--- src/rtl/perf_event_unit.sv ---
// ============================================================================
// Module      : perf_event_unit
// Description : Saturating commit/cache event counters with halt-drain freeze
//               and a registered 16-bit read port with atomic upper-half shadow.
// Revision    : 1.0
// ============================================================================
`default_nettype none

module perf_event_unit #(
   parameter int CNT_W     = 32,
   parameter int DRAIN_CYC = 4
) (
   input  logic        clk,
   input  logic        rst,
   input  logic        ev_retire,
   input  logic        ev_ireq,
   input  logic        ev_ihit,
   input  logic        ev_dreq,
   input  logic        ev_dhit,
   input  logic        halt,
   input  logic        clr,
   input  logic        rd_req,
   input  logic [2:0]  rd_sel,
   input  logic        rd_hi,
   output logic [15:0] rd_data,
   output logic        rd_valid,
   output logic        frozen,
   output logic        err
);

   localparam logic [1:0] ST_RUN    = 2'd0;
   localparam logic [1:0] ST_DRAIN  = 2'd1;
   localparam logic [1:0] ST_FROZEN = 2'd2;

   localparam int             DC_W    = (DRAIN_CYC > 1) ? $clog2(DRAIN_CYC) : 1;
   localparam logic [DC_W-1:0] DC_LOAD = (DRAIN_CYC > 0) ? DC_W'(DRAIN_CYC - 1) : '0;

   logic [1:0]       state_q, state_d;
   logic [DC_W-1:0]  dc_q, dc_d;
   logic             count_en, frozen_w;

   logic [CNT_W-1:0] cyc_q, cyc_d, ret_q, ret_d, ireq_q, ireq_d;
   logic [CNT_W-1:0] ihit_q, ihit_d, dreq_q, dreq_d, dhit_q, dhit_d;
   logic [CNT_W-1:0] sel_cnt;
   logic [15:0]      upper_w;
   logic [15:0]      rd_data_q, rd_data_d, shadow_q, shadow_d;
   logic [2:0]       sh_sel_q, sh_sel_d;
   logic             sh_vld_q, sh_vld_d, rd_valid_q, rd_valid_d, err_q, err_d;

   function automatic logic [CNT_W-1:0] sat_inc(input logic [CNT_W-1:0] v, input logic ev);
      return (ev && (v != {CNT_W{1'b1}})) ? v + CNT_W'(1) : v;
   endfunction

   always_ff @(posedge clk) begin
      if (!rst) begin
         state_q <= ST_RUN;
         dc_q    <= '0;
      end else begin
         state_q <= state_d;
         dc_q    <= dc_d;
      end
   end

   always_comb begin
      state_d = state_q;
      dc_d    = dc_q;
      if (clr) begin
         state_d = ST_RUN;
         dc_d    = '0;
      end else begin
         case (state_q)
            ST_RUN: begin
               if (halt) begin
                  if (DRAIN_CYC == 0) begin
                     state_d = ST_FROZEN;
                  end else begin
                     state_d = ST_DRAIN;
                     dc_d    = DC_LOAD;
                  end
               end
            end
            ST_DRAIN: begin
               if (dc_q == '0) state_d = ST_FROZEN;
               else            dc_d    = dc_q - DC_W'(1);
            end
            ST_FROZEN: state_d = ST_FROZEN;
            default:   state_d = ST_RUN;
         endcase
      end
   end

   always_comb begin
      count_en = (state_q == ST_RUN) || (state_q == ST_DRAIN);
      frozen_w = (state_q == ST_FROZEN);
   end

   always_comb begin
      cyc_d  = cyc_q;
      ret_d  = ret_q;
      ireq_d = ireq_q;
      ihit_d = ihit_q;
      dreq_d = dreq_q;
      dhit_d = dhit_q;
      if (clr) begin
         cyc_d  = '0;
         ret_d  = '0;
         ireq_d = '0;
         ihit_d = '0;
         dreq_d = '0;
         dhit_d = '0;
      end else if (count_en) begin
         cyc_d  = sat_inc(cyc_q, 1'b1);
         ret_d  = sat_inc(ret_q, ev_retire);
         ireq_d = sat_inc(ireq_q, ev_ireq);
         ihit_d = sat_inc(ihit_q, ev_ihit);
         dreq_d = sat_inc(dreq_q, ev_dreq);
         dhit_d = sat_inc(dhit_q, ev_dhit);
      end
      // Orphan hits are still counted above; err just records that they happened.
      err_d = clr ? 1'b0 : (err_q | (ev_ihit & ~ev_ireq) | (ev_dhit & ~ev_dreq));
   end

   always_comb begin
      case (rd_sel)
         3'd0:    sel_cnt = cyc_q;
         3'd1:    sel_cnt = ret_q;
         3'd2:    sel_cnt = ireq_q;
         3'd3:    sel_cnt = ihit_q;
         3'd4:    sel_cnt = dreq_q;
         3'd5:    sel_cnt = dhit_q;
         default: sel_cnt = '0;
      endcase
      upper_w = 16'(sel_cnt[CNT_W-1:16]);
   end

   always_comb begin
      rd_data_d  = rd_data_q;
      rd_valid_d = rd_req;
      shadow_d   = shadow_q;
      sh_sel_d   = sh_sel_q;
      sh_vld_d   = sh_vld_q;
      if (rd_req) begin
         if (rd_sel == 3'd6) begin
            rd_data_d = {12'b0, err_q, frozen_w, state_q};
         end else if (rd_sel == 3'd7) begin
            rd_data_d = '0;
         end else if (!rd_hi) begin
            // Capture the upper half now so a following hi read is coherent.
            rd_data_d = sel_cnt[15:0];
            shadow_d  = upper_w;
            sh_sel_d  = rd_sel;
            sh_vld_d  = 1'b1;
         end else begin
            rd_data_d = (sh_vld_q && (sh_sel_q == rd_sel)) ? shadow_q : upper_w;
         end
      end
      if (clr) begin
         shadow_d = '0;
         sh_vld_d = 1'b0;
      end
   end

   always_ff @(posedge clk) begin
      if (!rst) begin
         cyc_q      <= '0;
         ret_q      <= '0;
         ireq_q     <= '0;
         ihit_q     <= '0;
         dreq_q     <= '0;
         dhit_q     <= '0;
         err_q      <= 1'b0;
         rd_data_q  <= '0;
         rd_valid_q <= 1'b0;
         shadow_q   <= '0;
         sh_sel_q   <= '0;
         sh_vld_q   <= 1'b0;
      end else begin
         cyc_q      <= cyc_d;
         ret_q      <= ret_d;
         ireq_q     <= ireq_d;
         ihit_q     <= ihit_d;
         dreq_q     <= dreq_d;
         dhit_q     <= dhit_d;
         err_q      <= err_d;
         rd_data_q  <= rd_data_d;
         rd_valid_q <= rd_valid_d;
         shadow_q   <= shadow_d;
         sh_sel_q   <= sh_sel_d;
         sh_vld_q   <= sh_vld_d;
      end
   end

   assign rd_data  = rd_data_q;
   assign rd_valid = rd_valid_q;
   assign frozen   = frozen_w;
   assign err      = err_q;

endmodule

`default_nettype wire

--- config.mk ---
export PLATFORM = ihp-sg13g2
export DESIGN_NAME = perf_event_unit
export DESIGN_NICKNAME = d
export VERILOG_FILES = /design/src/rtl/perf_event_unit.sv
export SDC_FILE = /design/constraint.sdc
export NUM_CORES = 1
export LEC_CHECK = 0
export ABC_AREA = 1
export BUFFER_PORTS_ARGS = -buffer_cell sg13g2_buf_2
export CAP_MARGIN = 20
export CORE_UTILIZATION = 35
export DETAILED_ROUTE_END_ITERATION = 8
export PLACE_DENSITY = 0.52
export REMOVE_ABC_BUFFERS = 1
export SYNTH_ARGS = -nofsm -noshare
export SYNTH_HDL_FRONTEND = slang
export SYNTH_SLANG_ARGS = --single-unit
--- constraint.sdc ---
create_clock -name clk -period 2.7 [get_ports clk]
set_clock_uncertainty 0.1 [all_clocks]
set_input_delay 0.135 -clock clk [delete_from_list [all_inputs] [get_ports clk]]
set_output_delay 0.135 -clock clk [all_outputs]
set_load 0.02 [all_outputs]
**After elaboration in Yosys (flattened, before gate mapping)**

Index checks and enable logic that the tools add are counted.

- Register bits after elaboration: 234
- Input bits: 14
- Logic and storage cells: 82

- Add/sub/neg operators: 7
- Reductions and logical operators: 21
- Mux-type cells: 11
- Eq/ne operators: 19
- Bitwise logic cells: 10

Operators with widths:

| cell | number |
|---|---|
| $add 32x1->32 const B | 6 |
| $ne 32x32->1 const B | 6 |
| $pmux 32 s6 | 1 |
| $mux 16 | 4 |
| $reduce_and 2->1 | 7 |
| $eq 3x3->1 const B | 4 |
| $mux 2 | 4 |
| $eq 3x2->1 const B | 2 |
| $logic_and 1x1->1 | 6 |
| $ne 2x2->1 const B | 3 |
| $not 1->1 | 6 |
| $pmux 2 s3 | 1 |
| $logic_not 2->1 | 2 |
| $pmux 2 s2 | 1 |
| $reduce_and 4->1 | 1 |
| $eq 3x1->1 const B | 1 |
| $eq 3x3->1 | 1 |
| $logic_not 3->1 | 1 |
| $reduce_and 3->1 | 1 |
| $and 1x1->1 | 2 |
| $eq 2x1->1 const B | 1 |
| $eq 2x2->1 const B | 1 |
| $or 1x1->1 | 2 |
| $reduce_bool 2->1 | 1 |
| 3 further kinds | 3 |

**Longest topological paths before layout**

Gate-level depths: netlist of the first run.

- Depth after elaboration: 6
- Depth in mapped cells: 24
- Gate-level depth less buffers: 23

**Least setup slack after synthesis of the first run**

OpenSTA, ideal clock, no wires.

- Path kind: register to register
- Start point: register dhit_q[0]
- End point: register dhit_q[18]
- Path buffers: 3
- Path slack: 0.220 ns
- Data arrival time: 2.251 ns
- Cell stages (with the launch flop): 24
- Cells stage by stage: dfrbpq_1 > nand2_2 > nor2b_2 > nand4_1 > nor2b_2 > nand2_2 > nor2_2 > inv_1 > nor2b_2 > nand4_1 > nor3_2 > nand4_1 > nor2_2 > nand2_2 > nor3_2 > nand3_1 > nor2_1 > nand3_1 > buf_4 > nand2_2 > buf_8 > buf_16 > nand2_2 > a21oi_2

- Longest elaborated chain between the ends: 3
- Elaborated cells between the ends (all ways): 4
- Classes of those cells: add/sub: 1; eq/ne: 1; reduce/logical: 2

RTL lines:

| what | RTL line | RTL |
|---|---|---|
| from (decl) | 43 | `logic [CNT_W-1:0] ihit_q, ihit_d, dreq_q, dreq_d, dhit_q, dhit_d;` |
| from (signal assigned) | 183 | `dhit_q <= dhit_d;` |
| branches (longest 3 deep; another with $add 32x1->32) | - |  |

Parallel ways; which one is timed is not known.
A chain may end at the register's enable or synchronous reset.

**Worst setup path after layout of the first run**

- Start point: register dreq_q[0]
- End point: register dreq_q[12]

- Longest elaborated chain between the ends: 3
- Elaborated cells between the ends (all ways): 4
- Classes of those cells: add/sub: 1; eq/ne: 1; reduce/logical: 2

RTL lines:

| what | RTL line | RTL |
|---|---|---|
| from (decl) | 43 |  |
| from (signal assigned) | 182 | `dreq_q <= dreq_d;` |
| branches (longest 3 deep; another with $add 32x1->32) | - |  |

Parallel ways; which one is timed is not known.

==> results of run 1 <==
==> through the flow <==
stage | instance area [sq um] | hold slack [ns] | utilization (%)
floorplan | 25800 | 0.122 | -
global placement | 27700 | 0.190 | 39.0
detailed placement | 27700 | 0.192 | 39.0
CTS | 29600 | 0.00459 | 41.7
global route | 31900 | 0.0219 | 45.0
finish | 31900 | 0.0268 | 45.0
==> power groups by stage <==
| stage | combinational, W | sequential (W) | clock, W |
|---|---|---|---|
| global placement | 0.000312 | 0.00479 | 0 |
| detailed placement | 0.000312 | 0.00479 | 0 |
| global route | 0.000447 | 0.00475 | 0.00328 |
| finish | 0.000408 | 0.00475 | 0.00312 |
| CTS | 0.000324 | 0.00475 | 0.00315 |
| floorplan | 0.000167 | 0.00479 | 0 |
==> flip-flops by register name (all words and copies together), names as in the netlist <==
| signal | flops |
|---|---|
| cyc_q | 32 |
| dc_q | 2 |
| dhit_q | 32 |
| dreq_q | 32 |
| err | 1 |
| ihit_q | 32 |
| ireq_q | 32 |
| rd_data | 16 |
| rd_valid | 1 |
| ret_q | 32 |
| sh_sel_q | 3 |
| sh_vld_q | 1 |
| shadow_q | 16 |
| state_q | 2 |
==> cell type report <==
class	count	share of cell area, %
Tie cell	234	5.32
Multi-Input combinational cell	1250	39.1
Sequential cell	234	36.0
Clock buffer	42	5.36
Timing Repair Buffer	336	11.4
Inverter	165	2.83
==> critical path, delay by kind of cell (launching register included) <==
| kind | cells | cell delay (ns) |
|---|---|---|
| AO/OA/AOI/OAI | 1 | 0.07 |
| AND/OR/NAND/NOR | 8 | 0.73 |
| XOR/XNOR | 1 | 0.07 |
| buffers and inverters | 21 | 1.53 |
| flip-flops | 1 | 0.18 |
==> repair_timing <==
item,CTS,global route
hold buffers,9,0
pin swaps,0,104
setup buffers,5,103
endpoints found under the setup margin,55,157
endpoints found under the hold margin,10,0
resized for setup,1,256
==> routing by layer <==
metal	up-vias	track usage, %	share of wire [%]
Metal1	6861	-	-
Metal3	276	13.5	45
Metal4	0	0.0461	3.0
Metal5	-	0	0
Metal2	6024	19.9	52
==> placed cells by master (no fill, tap or decap), types with 74 or more instances in the layout <==
master | netlist | final
dfrbpq_1 | 234 | 228
nand2_2 | 31 | 105
buf_1 | 92 | 231
nor2_1 | 193 | 162
nand3_1 | 104 | 104
inv_1 | 165 | 163
a21oi_1 | 152 | 114
nand2_1 | 247 | 173
tiehi | 1 | 234
nor3_1 | 95 | 74
a22oi_1 | 101 | 101
==> kinds of logic (layout without fill, tap and decap cells) <==
group / count (synthesis) / count (layout) / synth area share (%)
AO/OA/AOI/OAI: 326 / 326 / 13.1
XOR/XNOR: 83 / 83 / 4.78
buffers and inverters: 286 / 543 / 7.99
flip-flops: 234 / 234 / 45.5
other: 1 / 234 / 0.0288
AND/OR/NAND/NOR: 841 / 841 / 28.6
==> how the worst max path moves through the flow <==
stage | start | endpoint | slack, ns | cells past startpoint
floorplan | rst | ihit_q[28]$_SDFFE_PP0P_ | -1.56 | 4
CTS | ihit_q[1]$_SDFFE_PP0P_ | ihit_q[26]$_SDFFE_PP0P_ | 0.007 | 21
global route | dreq_q[0]$_SDFFE_PP0P_ | dreq_q[12]$_SDFFE_PP0P_ | -0.29 | 31
detailed placement | ireq_q[0]$_SDFFE_PP0P_ | ireq_q[26]$_SDFFE_PP0P_ | -0.07 | 16
global placement | ihit_q[1]$_SDFFE_PP0P_ | ihit_q[25]$_SDFFE_PP0P_ | -0.02 | 20
finish | dreq_q[0]$_SDFFE_PP0P_ | dreq_q[12]$_SDFFE_PP0P_ | -0.11 | 31
==> results_dict.tcl, run 1 <==
set metrics [dict create \
    status "finished, violations left" \
    violations "setup timing" \
    grt_overflow 0 \
    max_stage_delay_ns 0.18 \
    start_util_pct 35.5 \
    metal2_length_mm 31.9 \
    syn_to_final_growth_pct 26.7 \
    max_freq_mhz 356 \
    worst_slew_pin_slew_ns 0.618 \
    fill_cells 4370 \
    min_from "ev_retire" \
    syn_area_sq_um 25200 \
    multi_input_area_sq_um 12500 \
    drtIter0Drc 617 \
    r2r_setup_slack_ns -0.11 \
    synth_top_area_cell "dfrbpq_1" \
    period_share_pct 104 \
    min_path_cells 4 \
    leakagePower_nw 2570 \
    globalplace.congestion 0.472 \
    insertion_delay_ns 0.30 \
    grt_util_all_layers_pct 8.21 \
    cts_tree "done" \
    core-area_sq_um 70900 \
    ys_seq_elements 234 \
    critPathLaunchType "flip-flop" \
    vias 13200 \
    seqPwrFrac_pct 57.4 \
    drt-total-wl_mm 61.1 \
    via_per_inst 5.82 \
    dieArea_sq_um 91900 \
    required_ns 2.76 \
    first_global_vias 12700 \
    fin_ws_ns -0.112 \
    crit_top_cell "buf_1" \
    wire_per_inst_microns 27.0 \
    die-width_microns 303 \
    grt_pass1_wl_mm 88.2 \
    drv_fanout 0 \
    internal_power_w 0.00690 \
    fin_crit_ns 2.81 \
    cts_sinks 234 \
    wl_metal4_mm 1.85 \
    n_antenna_cell 0 \
    path_class "flip-flop to flip-flop" \
    cts_buffers 39 \
    switching_share_pct 16.6 \
    postRouteAntennaNets 0 \
    min_path_type "input pin to flip-flop" \
    power.switching_w 0.00137 \
    io_pins 33 \
    hold_end "ret_q[31]$_SDFFE_PP0P_" \
    ctsLongestPathBuffers 3 \
    total_power_w 0.00828 \
    antenna_found_initial 0 \
    reg2reg_to "dreq_q[12]$_SDFFE_PP0P_" \
    cp.arrival_ns 2.88 \
    synth_commonest_cells "247 x nand2_1, 234 x dfrbpq_1, 193 x nor2_1" \
    peakVddDrop_mv 5.96 \
    instances_no_fill 2261 \
    finalHoldViolCount 0 \
    seq_area_sq_um 11500 \
    worstPathMaxFanout 3 \
    pwr-share-clk_pct 37.7 \
    synthDominantCellAreaShare_pct 45.5 \
    avgSynthCellArea_sq_um 14.2 \
    netlist_instances 1771 \
    final_nets 2274 \
    synth.most_common_cell "nand2_1" \
    fin_setup_tns_ns -0.193 \
    ys_seq_area_share_pct 45.5 \
    synth_cell_types 33 \
    relSlewSlack_pct 75.3 \
    rows 70 \
    r2r.worst_path.cells 31 \
    drv_slew 0 \
    cts.clk_slew.worst_paths_ns 0.03 \
    htreeDepth 3 \
    synth_area_leaders "dfrbpq_1 46%, nand2_1 7.1%, nor2_1 5.6%" \
    worstReg2RegStart "dreq_q[0]$_SDFFE_PP0P_" \
    preCtsSetupSlack_ns -0.0705 \
    setup_viol 5 \
    dp.final_hpwl_mm 47.0 \
    p_per_area_nw_per_um2 260 \
    n_tap_cell 0 \
    drc 0 \
    dr_wl_metal3_mm 27.3 \
    yosys_most_used_dff "dfrbpq_1" \
    die_h_microns 303 \
    yosysWarnings 1 \
    post-place-cells 2106 \
    combPwrFrac_pct 4.9 \
    drive_gt1_share_pct 17.4 \
    grt_start_max_net_pins 9 \
    io_buffers 32 \
    firstDrtPassIters 4 \
    drv_cap 0 \
    rsz0062_at_grt "yes" \
    slowest_stage "dfrbpq_1" \
    endpoint_kind "flip-flop" \
    cts_root_buffer "buf_8" \
]
Note: power is estimated with default switching activity, not from simulation.
==> run 2, diff against run 1 <==
SKIP_CTS_REPAIR_TIMING = 1   (was unset)
==> run 2 against run 1 <==
The run still ends with setup timing unresolved. Non-clock buffer count down 4. Clock power about the same. Critical endpoint unchanged. Sequential share of layout area up 0.10 points. Highest routed layer is now Metal5. Fmax up 0.90%. Cell count down 0.18%. Register-to-register slack better by 0.03 ns. Die area unchanged. Via count down 0.67%.
==> results_dict.tcl, run 2 (synthesis gave the netlist of run 1 again) <==
set metrics [dict create \
    status "finished, violations left" \
    violations "setup timing" \
    fin_ws_ns -0.0869 \
    syn_to_final_growth_pct 26.3 \
    antenna_found_initial 0 \
    n_tap_cell 0 \
    cts_root_buffer "buf_8" \
    final_nets 2270 \
    min_path_type "input pin to flip-flop" \
    grt_start_max_net_pins 9 \
    io_pins 33 \
    drt-total-wl_mm 61.0 \
    switching_share_pct 16.6 \
    critPathBufInv 21 \
    combPwrFrac_pct 4.9 \
    cts.clk_slew.worst_paths_ns 0.03 \
    relSlewSlack_pct 74.2 \
    htreeDepth 3 \
    pwr-share-clk_pct 37.7 \
    grt_busiest_layer "Metal2" \
    p_per_area_nw_per_um2 260 \
    grt_pass1_wl_mm 88.0 \
    globalplace.congestion 0.472 \
    n_antenna_cell 0 \
    power.switching_w 0.00137 \
    drv_cap 0 \
    peakVddDrop_mv 5.97 \
    max_freq_mhz 359 \
    critPathLaunchType "flip-flop" \
    first_global_vias 12600 \
    grt_use_metal3_pct 13.5 \
    path_class "flip-flop to flip-flop" \
    dp.final_hpwl_mm 47.0 \
    dieArea_sq_um 91900 \
    multi_input_area_sq_um 12400 \
    start_util_pct 35.5 \
    drive_gt1_share_pct 17.1 \
    finalCoreUtilization_pct 44.9 \
    rows 70 \
    required_ns 2.76 \
    vias 13100 \
    fin_setup_tns_ns -0.143 \
    firstDrtPassIters 4 \
    drv_fanout 0 \
    worst_slew_pin_slew_ns 0.647 \
    drc 0 \
    fill_cells 4379 \
    period_share_pct 103 \
    crit_top_cell "buf_1" \
    finalHoldViolCount 0 \
    cp.arrival_ns 2.85 \
    setup_viol 6 \
    drtIter0Drc 608 \
    internal_power_w 0.00690 \
    final_cell_mix "234 x tiehi, 229 x buf_1, 228 x dfrbpq_1" \
    io_buffers 32 \
    drv_slew 0 \
    leakagePower_nw 2580 \
    die_h_microns 303 \
    insertion_delay_ns 0.30 \
    mostFrequentLayoutCell "tiehi" \
    max_stage_delay_ns 0.20 \
    cts_tree "done" \
    slowest_stage "nand4_1" \
    endpoint_kind "flip-flop" \
    path_delay_family "buffers and inverters" \
    seq_area_sq_um 11500 \
    core-area_sq_um 70900 \
    postRouteAntennaNets 0 \
    via_per_inst 5.79 \
    metal2_usage_pct 19.8 \
    wire_per_inst_microns 27.0 \
    cts_buffers 39 \
    ctsLongestPathBuffers 3 \
    fin_crit_ns 2.79 \
    grt_overflow 0 \
    grt_util_all_layers_pct 8.20 \
    die-width_microns 303 \
    gr-usage-metal4_pct 0.0461 \
    rsz0062_at_grt "yes" \
    worstPathMaxFanout 3 \
    seqPwrFrac_pct 57.4 \
    cts_sinks 234 \
]
run 2: changes by cell type in the layout (fill, tap and decap cells not counted), sizes merged:
cell	change
buf	-3
dlygate4sd3	-1
run 2: per-stage QoR:
stage / total power (W) / instances / hold WS [ns] / area (sq um) / setup slack, ns
after global placement: 0.00510 / 2106 / 0.190 / 27700 / -0.0240
after detailed placement: 0.00510 / 2106 / 0.192 / 27700 / -0.0705
final: 0.00827 / 2257 / 0.0298 / 31800 / -0.0869
after floorplan: 0.00495 / 1883 / 0.122 / 25800 / -1.56
after CTS: 0.00822 / 2148 / -0.0730 / 29400 / -0.0672
after global routing: 0.00848 / 2257 / 0.0219 / 31800 / -0.278
run 2: path summary, 6_finish.rpt:
check / depth (start not counted) / to / slack, ns / from
min reg2reg: 2 / ihit_q[27]$_SDFFE_PP0P_ / 0.20 / ihit_q[27]$_SDFFE_PP0P_
max: 31 / dreq_q[12]$_SDFFE_PP0P_ / -0.09 / dreq_q[0]$_SDFFE_PP0P_
max reg2reg: 31 / dreq_q[12]$_SDFFE_PP0P_ / -0.09 / dreq_q[0]$_SDFFE_PP0P_
min: 4 / ret_q[31]$_SDFFE_PP0P_ / 0.03 / ev_retire
run 2: area by class of cell:
| type | instances | area share, % |
|---|---|---|
| multi-input combinational | 1250 | 39.1 |
| sequential | 234 | 36.1 |
| timing repair buffer | 332 | 11.3 |
| clock buffer | 42 | 5.37 |
| tie | 234 | 5.34 |
| inverter | 165 | 2.84 |
run 2: power by group through the flow:
stage          logic (W)  clock network (W)  registers, W
2_1_floorplan   0.000167                  0       0.00479
3_3_place_gp    0.000312                  0       0.00479
3_5_place_dp    0.000312                  0       0.00479
4_1_cts         0.000313            0.00315       0.00475
5_1_grt         0.000443            0.00329       0.00475
6_report        0.000404            0.00312       0.00475
run 2: routing by layer:
metal	wire, microns	part of all wire (%)
Metal5	15	0.025
Metal2	31600	52
Metal4	1990	3.3
Metal3	27300	45
run 2: worst reg2reg max path: cells and delay by family, from the launching register on:
family | cells | stage delay, ns
AOI/OAI and AO/OA | 1 | 0.07
xor gates and xnor gates | 1 | 0.07
buffers and inverters | 21 | 1.47
DFF | 1 | 0.18
and+or+nand+nor | 8 | 0.76
==> run 3, diff against run 2 <==
==> constraint.sdc (replaced) <==
create_clock -name clk -period 2.7 [get_ports clk]
set_clock_uncertainty 0.1 [all_clocks]
set_input_delay 0.27 -clock clk [delete_from_list [all_inputs] [get_ports clk]]
set_output_delay 0.27 -clock clk [all_outputs]
set_load 0.02 [all_outputs]
==> run 3 against run 2 <==
The run still ends with setup timing unresolved. Setup slack got worse by 0.0083 ns. Total power decreased by 0.23%. Flip-flop and latch count unchanged. Utilization increased by 0.19 points. Clock power about the same. Cell count increased by 1.8%. Hold slack improved by 0.048 ns. Via count increased by 1.5%. Fmax decreased by 0.30%. Clock-buffer cell count unchanged.
==> results_dict.tcl, run 3 (synthesis gave the netlist of run 1 again) <==
set metrics [dict create \
    final_nets 2310 \
    dieArea_sq_um 91900 \
    fin_setup_tns_ns -0.641 \
    finalHoldViolCount 0 \
    wire_per_inst_microns 26.9 \
    setup_viol 22 \
    grt_pass1_wl_mm 88.4 \
    endpoint_kind "flip-flop" \
    drtIter0Drc 773 \
    rows 70 \
    grt_start_max_net_pins 9 \
    status "finished, violations left" \
    instances_no_fill 2297 \
    antenna_found_initial 0 \
    core-area_sq_um 70900 \
    drv_slew 0 \
    leakagePower_nw 2570 \
    via_per_inst 5.78 \
    n_antenna_cell 0 \
    ctsLongestPathBuffers 3 \
    start_util_pct 35.5 \
    cp.arrival_ns 2.86 \
    p_per_area_nw_per_um2 258 \
    postRouteAntennaNets 0 \
    cts_tree "done" \
    first_global_vias 12600 \
    die-width_microns 303 \
    post-place-cells 2109 \
    peakVddDrop_mv 7.96 \
    dp.final_hpwl_mm 47.0 \
    firstDrtPassIters 5 \
    slowest_stage "dfrbpq_2" \
    io_pins 33 \
    cts.clk_slew.worst_paths_ns 0.03 \
    top_layer "Metal4" \
    drive_gt1_share_pct 15.5 \
    fin_ws_ns -0.0952 \
    globalplace.congestion 0.476 \
    insertion_delay_ns 0.31 \
    metal2_length_mm 32.3 \
    worstPathMaxFanout 2 \
    final_cell_mix "268 x buf_1, 234 x tiehi, 225 x dfrbpq_1" \
    critPathLaunchType "flip-flop" \
    relSlewSlack_pct 78.4 \
    path_class "flip-flop to flip-flop" \
    grt_util_all_layers_pct 8.25 \
    required_ns 2.77 \
    n_tap_cell 0 \
    max_stage_delay_ns 0.19 \
    syn_to_final_growth_pct 26.8 \
    violations "setup timing" \
    crit_top_cell "buf_1" \
    grt_overflow 0 \
    dr_wl_metal3_mm 27.2 \
    period_share_pct 104 \
    cts_buffers 39 \
    worst_slew_pin_slew_ns 0.542 \
    drt-total-wl_mm 61.9 \
    rsz0062_at_grt "yes" \
    fill_cells 4365 \
    wl_metal4_mm 2.36 \
    min_path_type "input pin to flip-flop" \
    cts_sinks 234 \
    path_delay_family "buffers and inverters" \
    drv_cap 0 \
    drv_fanout 0 \
    cts_root_buffer "buf_8" \
    critPathBufInv 23 \
    max_freq_mhz 358 \
    drc 0 \
    vias 13300 \
    htreeDepth 3 \
    fin_crit_ns 2.80 \
    mostFrequentLayoutCell "buf_1" \
    die_h_microns 303 \
    io_buffers 32 \
]
==> run 3: changes by cell type in the layout (fill, tap and decap cells not counted), sizes merged <==
cell,change
buf,+48
dlygate4sd3,-8
==> run 3: final timing paths <==
check,start,to,slack [ns],cells past startpoint
setup / recovery,dhit_q[0]$_SDFFE_PP0P_,dhit_q[10]$_SDFFE_PP0P_,-0.1,32
hold / removal,rst,sh_sel_q[1]$_SDFFE_PN0P_,0.08,3
setup reg to reg,dhit_q[0]$_SDFFE_PP0P_,dhit_q[10]$_SDFFE_PP0P_,-0.1,32
hold reg to reg,sh_vld_q$_SDFFE_PP0P_,sh_vld_q$_SDFFE_PP0P_,0.20,2
==> run 3: per-layer routing <==
| metal | up-vias | global-route usage [%] |
|---|---|---|
| Metal2 | 6045 | 20.2 |
| Metal3 | 306 | 13.4 |
| Metal4 | 0 | 0.0369 |
| Metal1 | 6924 | - |
| Metal5 | - | 0 |
==> run 3: worst reg2reg max path: cells and delay by family, from the launching register on <==
family	cells	stage delay (ns)
buf+inv	23	1.63
simple gates	7	0.56
flops	1	0.19
xor+xnor	1	0.11
compound gates	1	0.09
==> run 3: cell type report <==
cell class | count | area [sq um] | share of cell area (%)
flip-flops and latches | 234 | 11500 | 35.9
inverters | 165 | 902 | 2.82
repair buffers | 372 | 3900 | 12.2
tie cells | 234 | 1700 | 5.32
clock buffers | 42 | 1710 | 5.35
multi-input cells | 1250 | 12300 | 38.4
==> run 3: where the power goes <==
group	total (W)	internal, W	switching, W
combinational	0.000388	0.000140	0.000247
sequential	0.00475	0.00473	0.0000169
clock	0.00311	0.00202	0.00110
total	0.00825	0.00689	0.00136
==> run 3: per-stage QoR <==
| stage | total power, W | utilization [%] | hold slack, ns | instance area, sq um | setup WS [ns] |
|---|---|---|---|---|---|
| after global placement | 0.00510 | 39.0 | 0.191 | 27600 | -0.131 |
| after floorplan | 0.00495 | - | 0.171 | 25800 | -1.69 |
| after detailed placement | 0.00510 | 39.0 | 0.194 | 27700 | -0.250 |
| final | 0.00825 | 45.1 | 0.0780 | 31900 | -0.0952 |
| after global routing | 0.00846 | 45.1 | 0.0454 | 31900 | -0.345 |
| after CTS | 0.00822 | 41.4 | 0.0469 | 29400 | -0.266 |
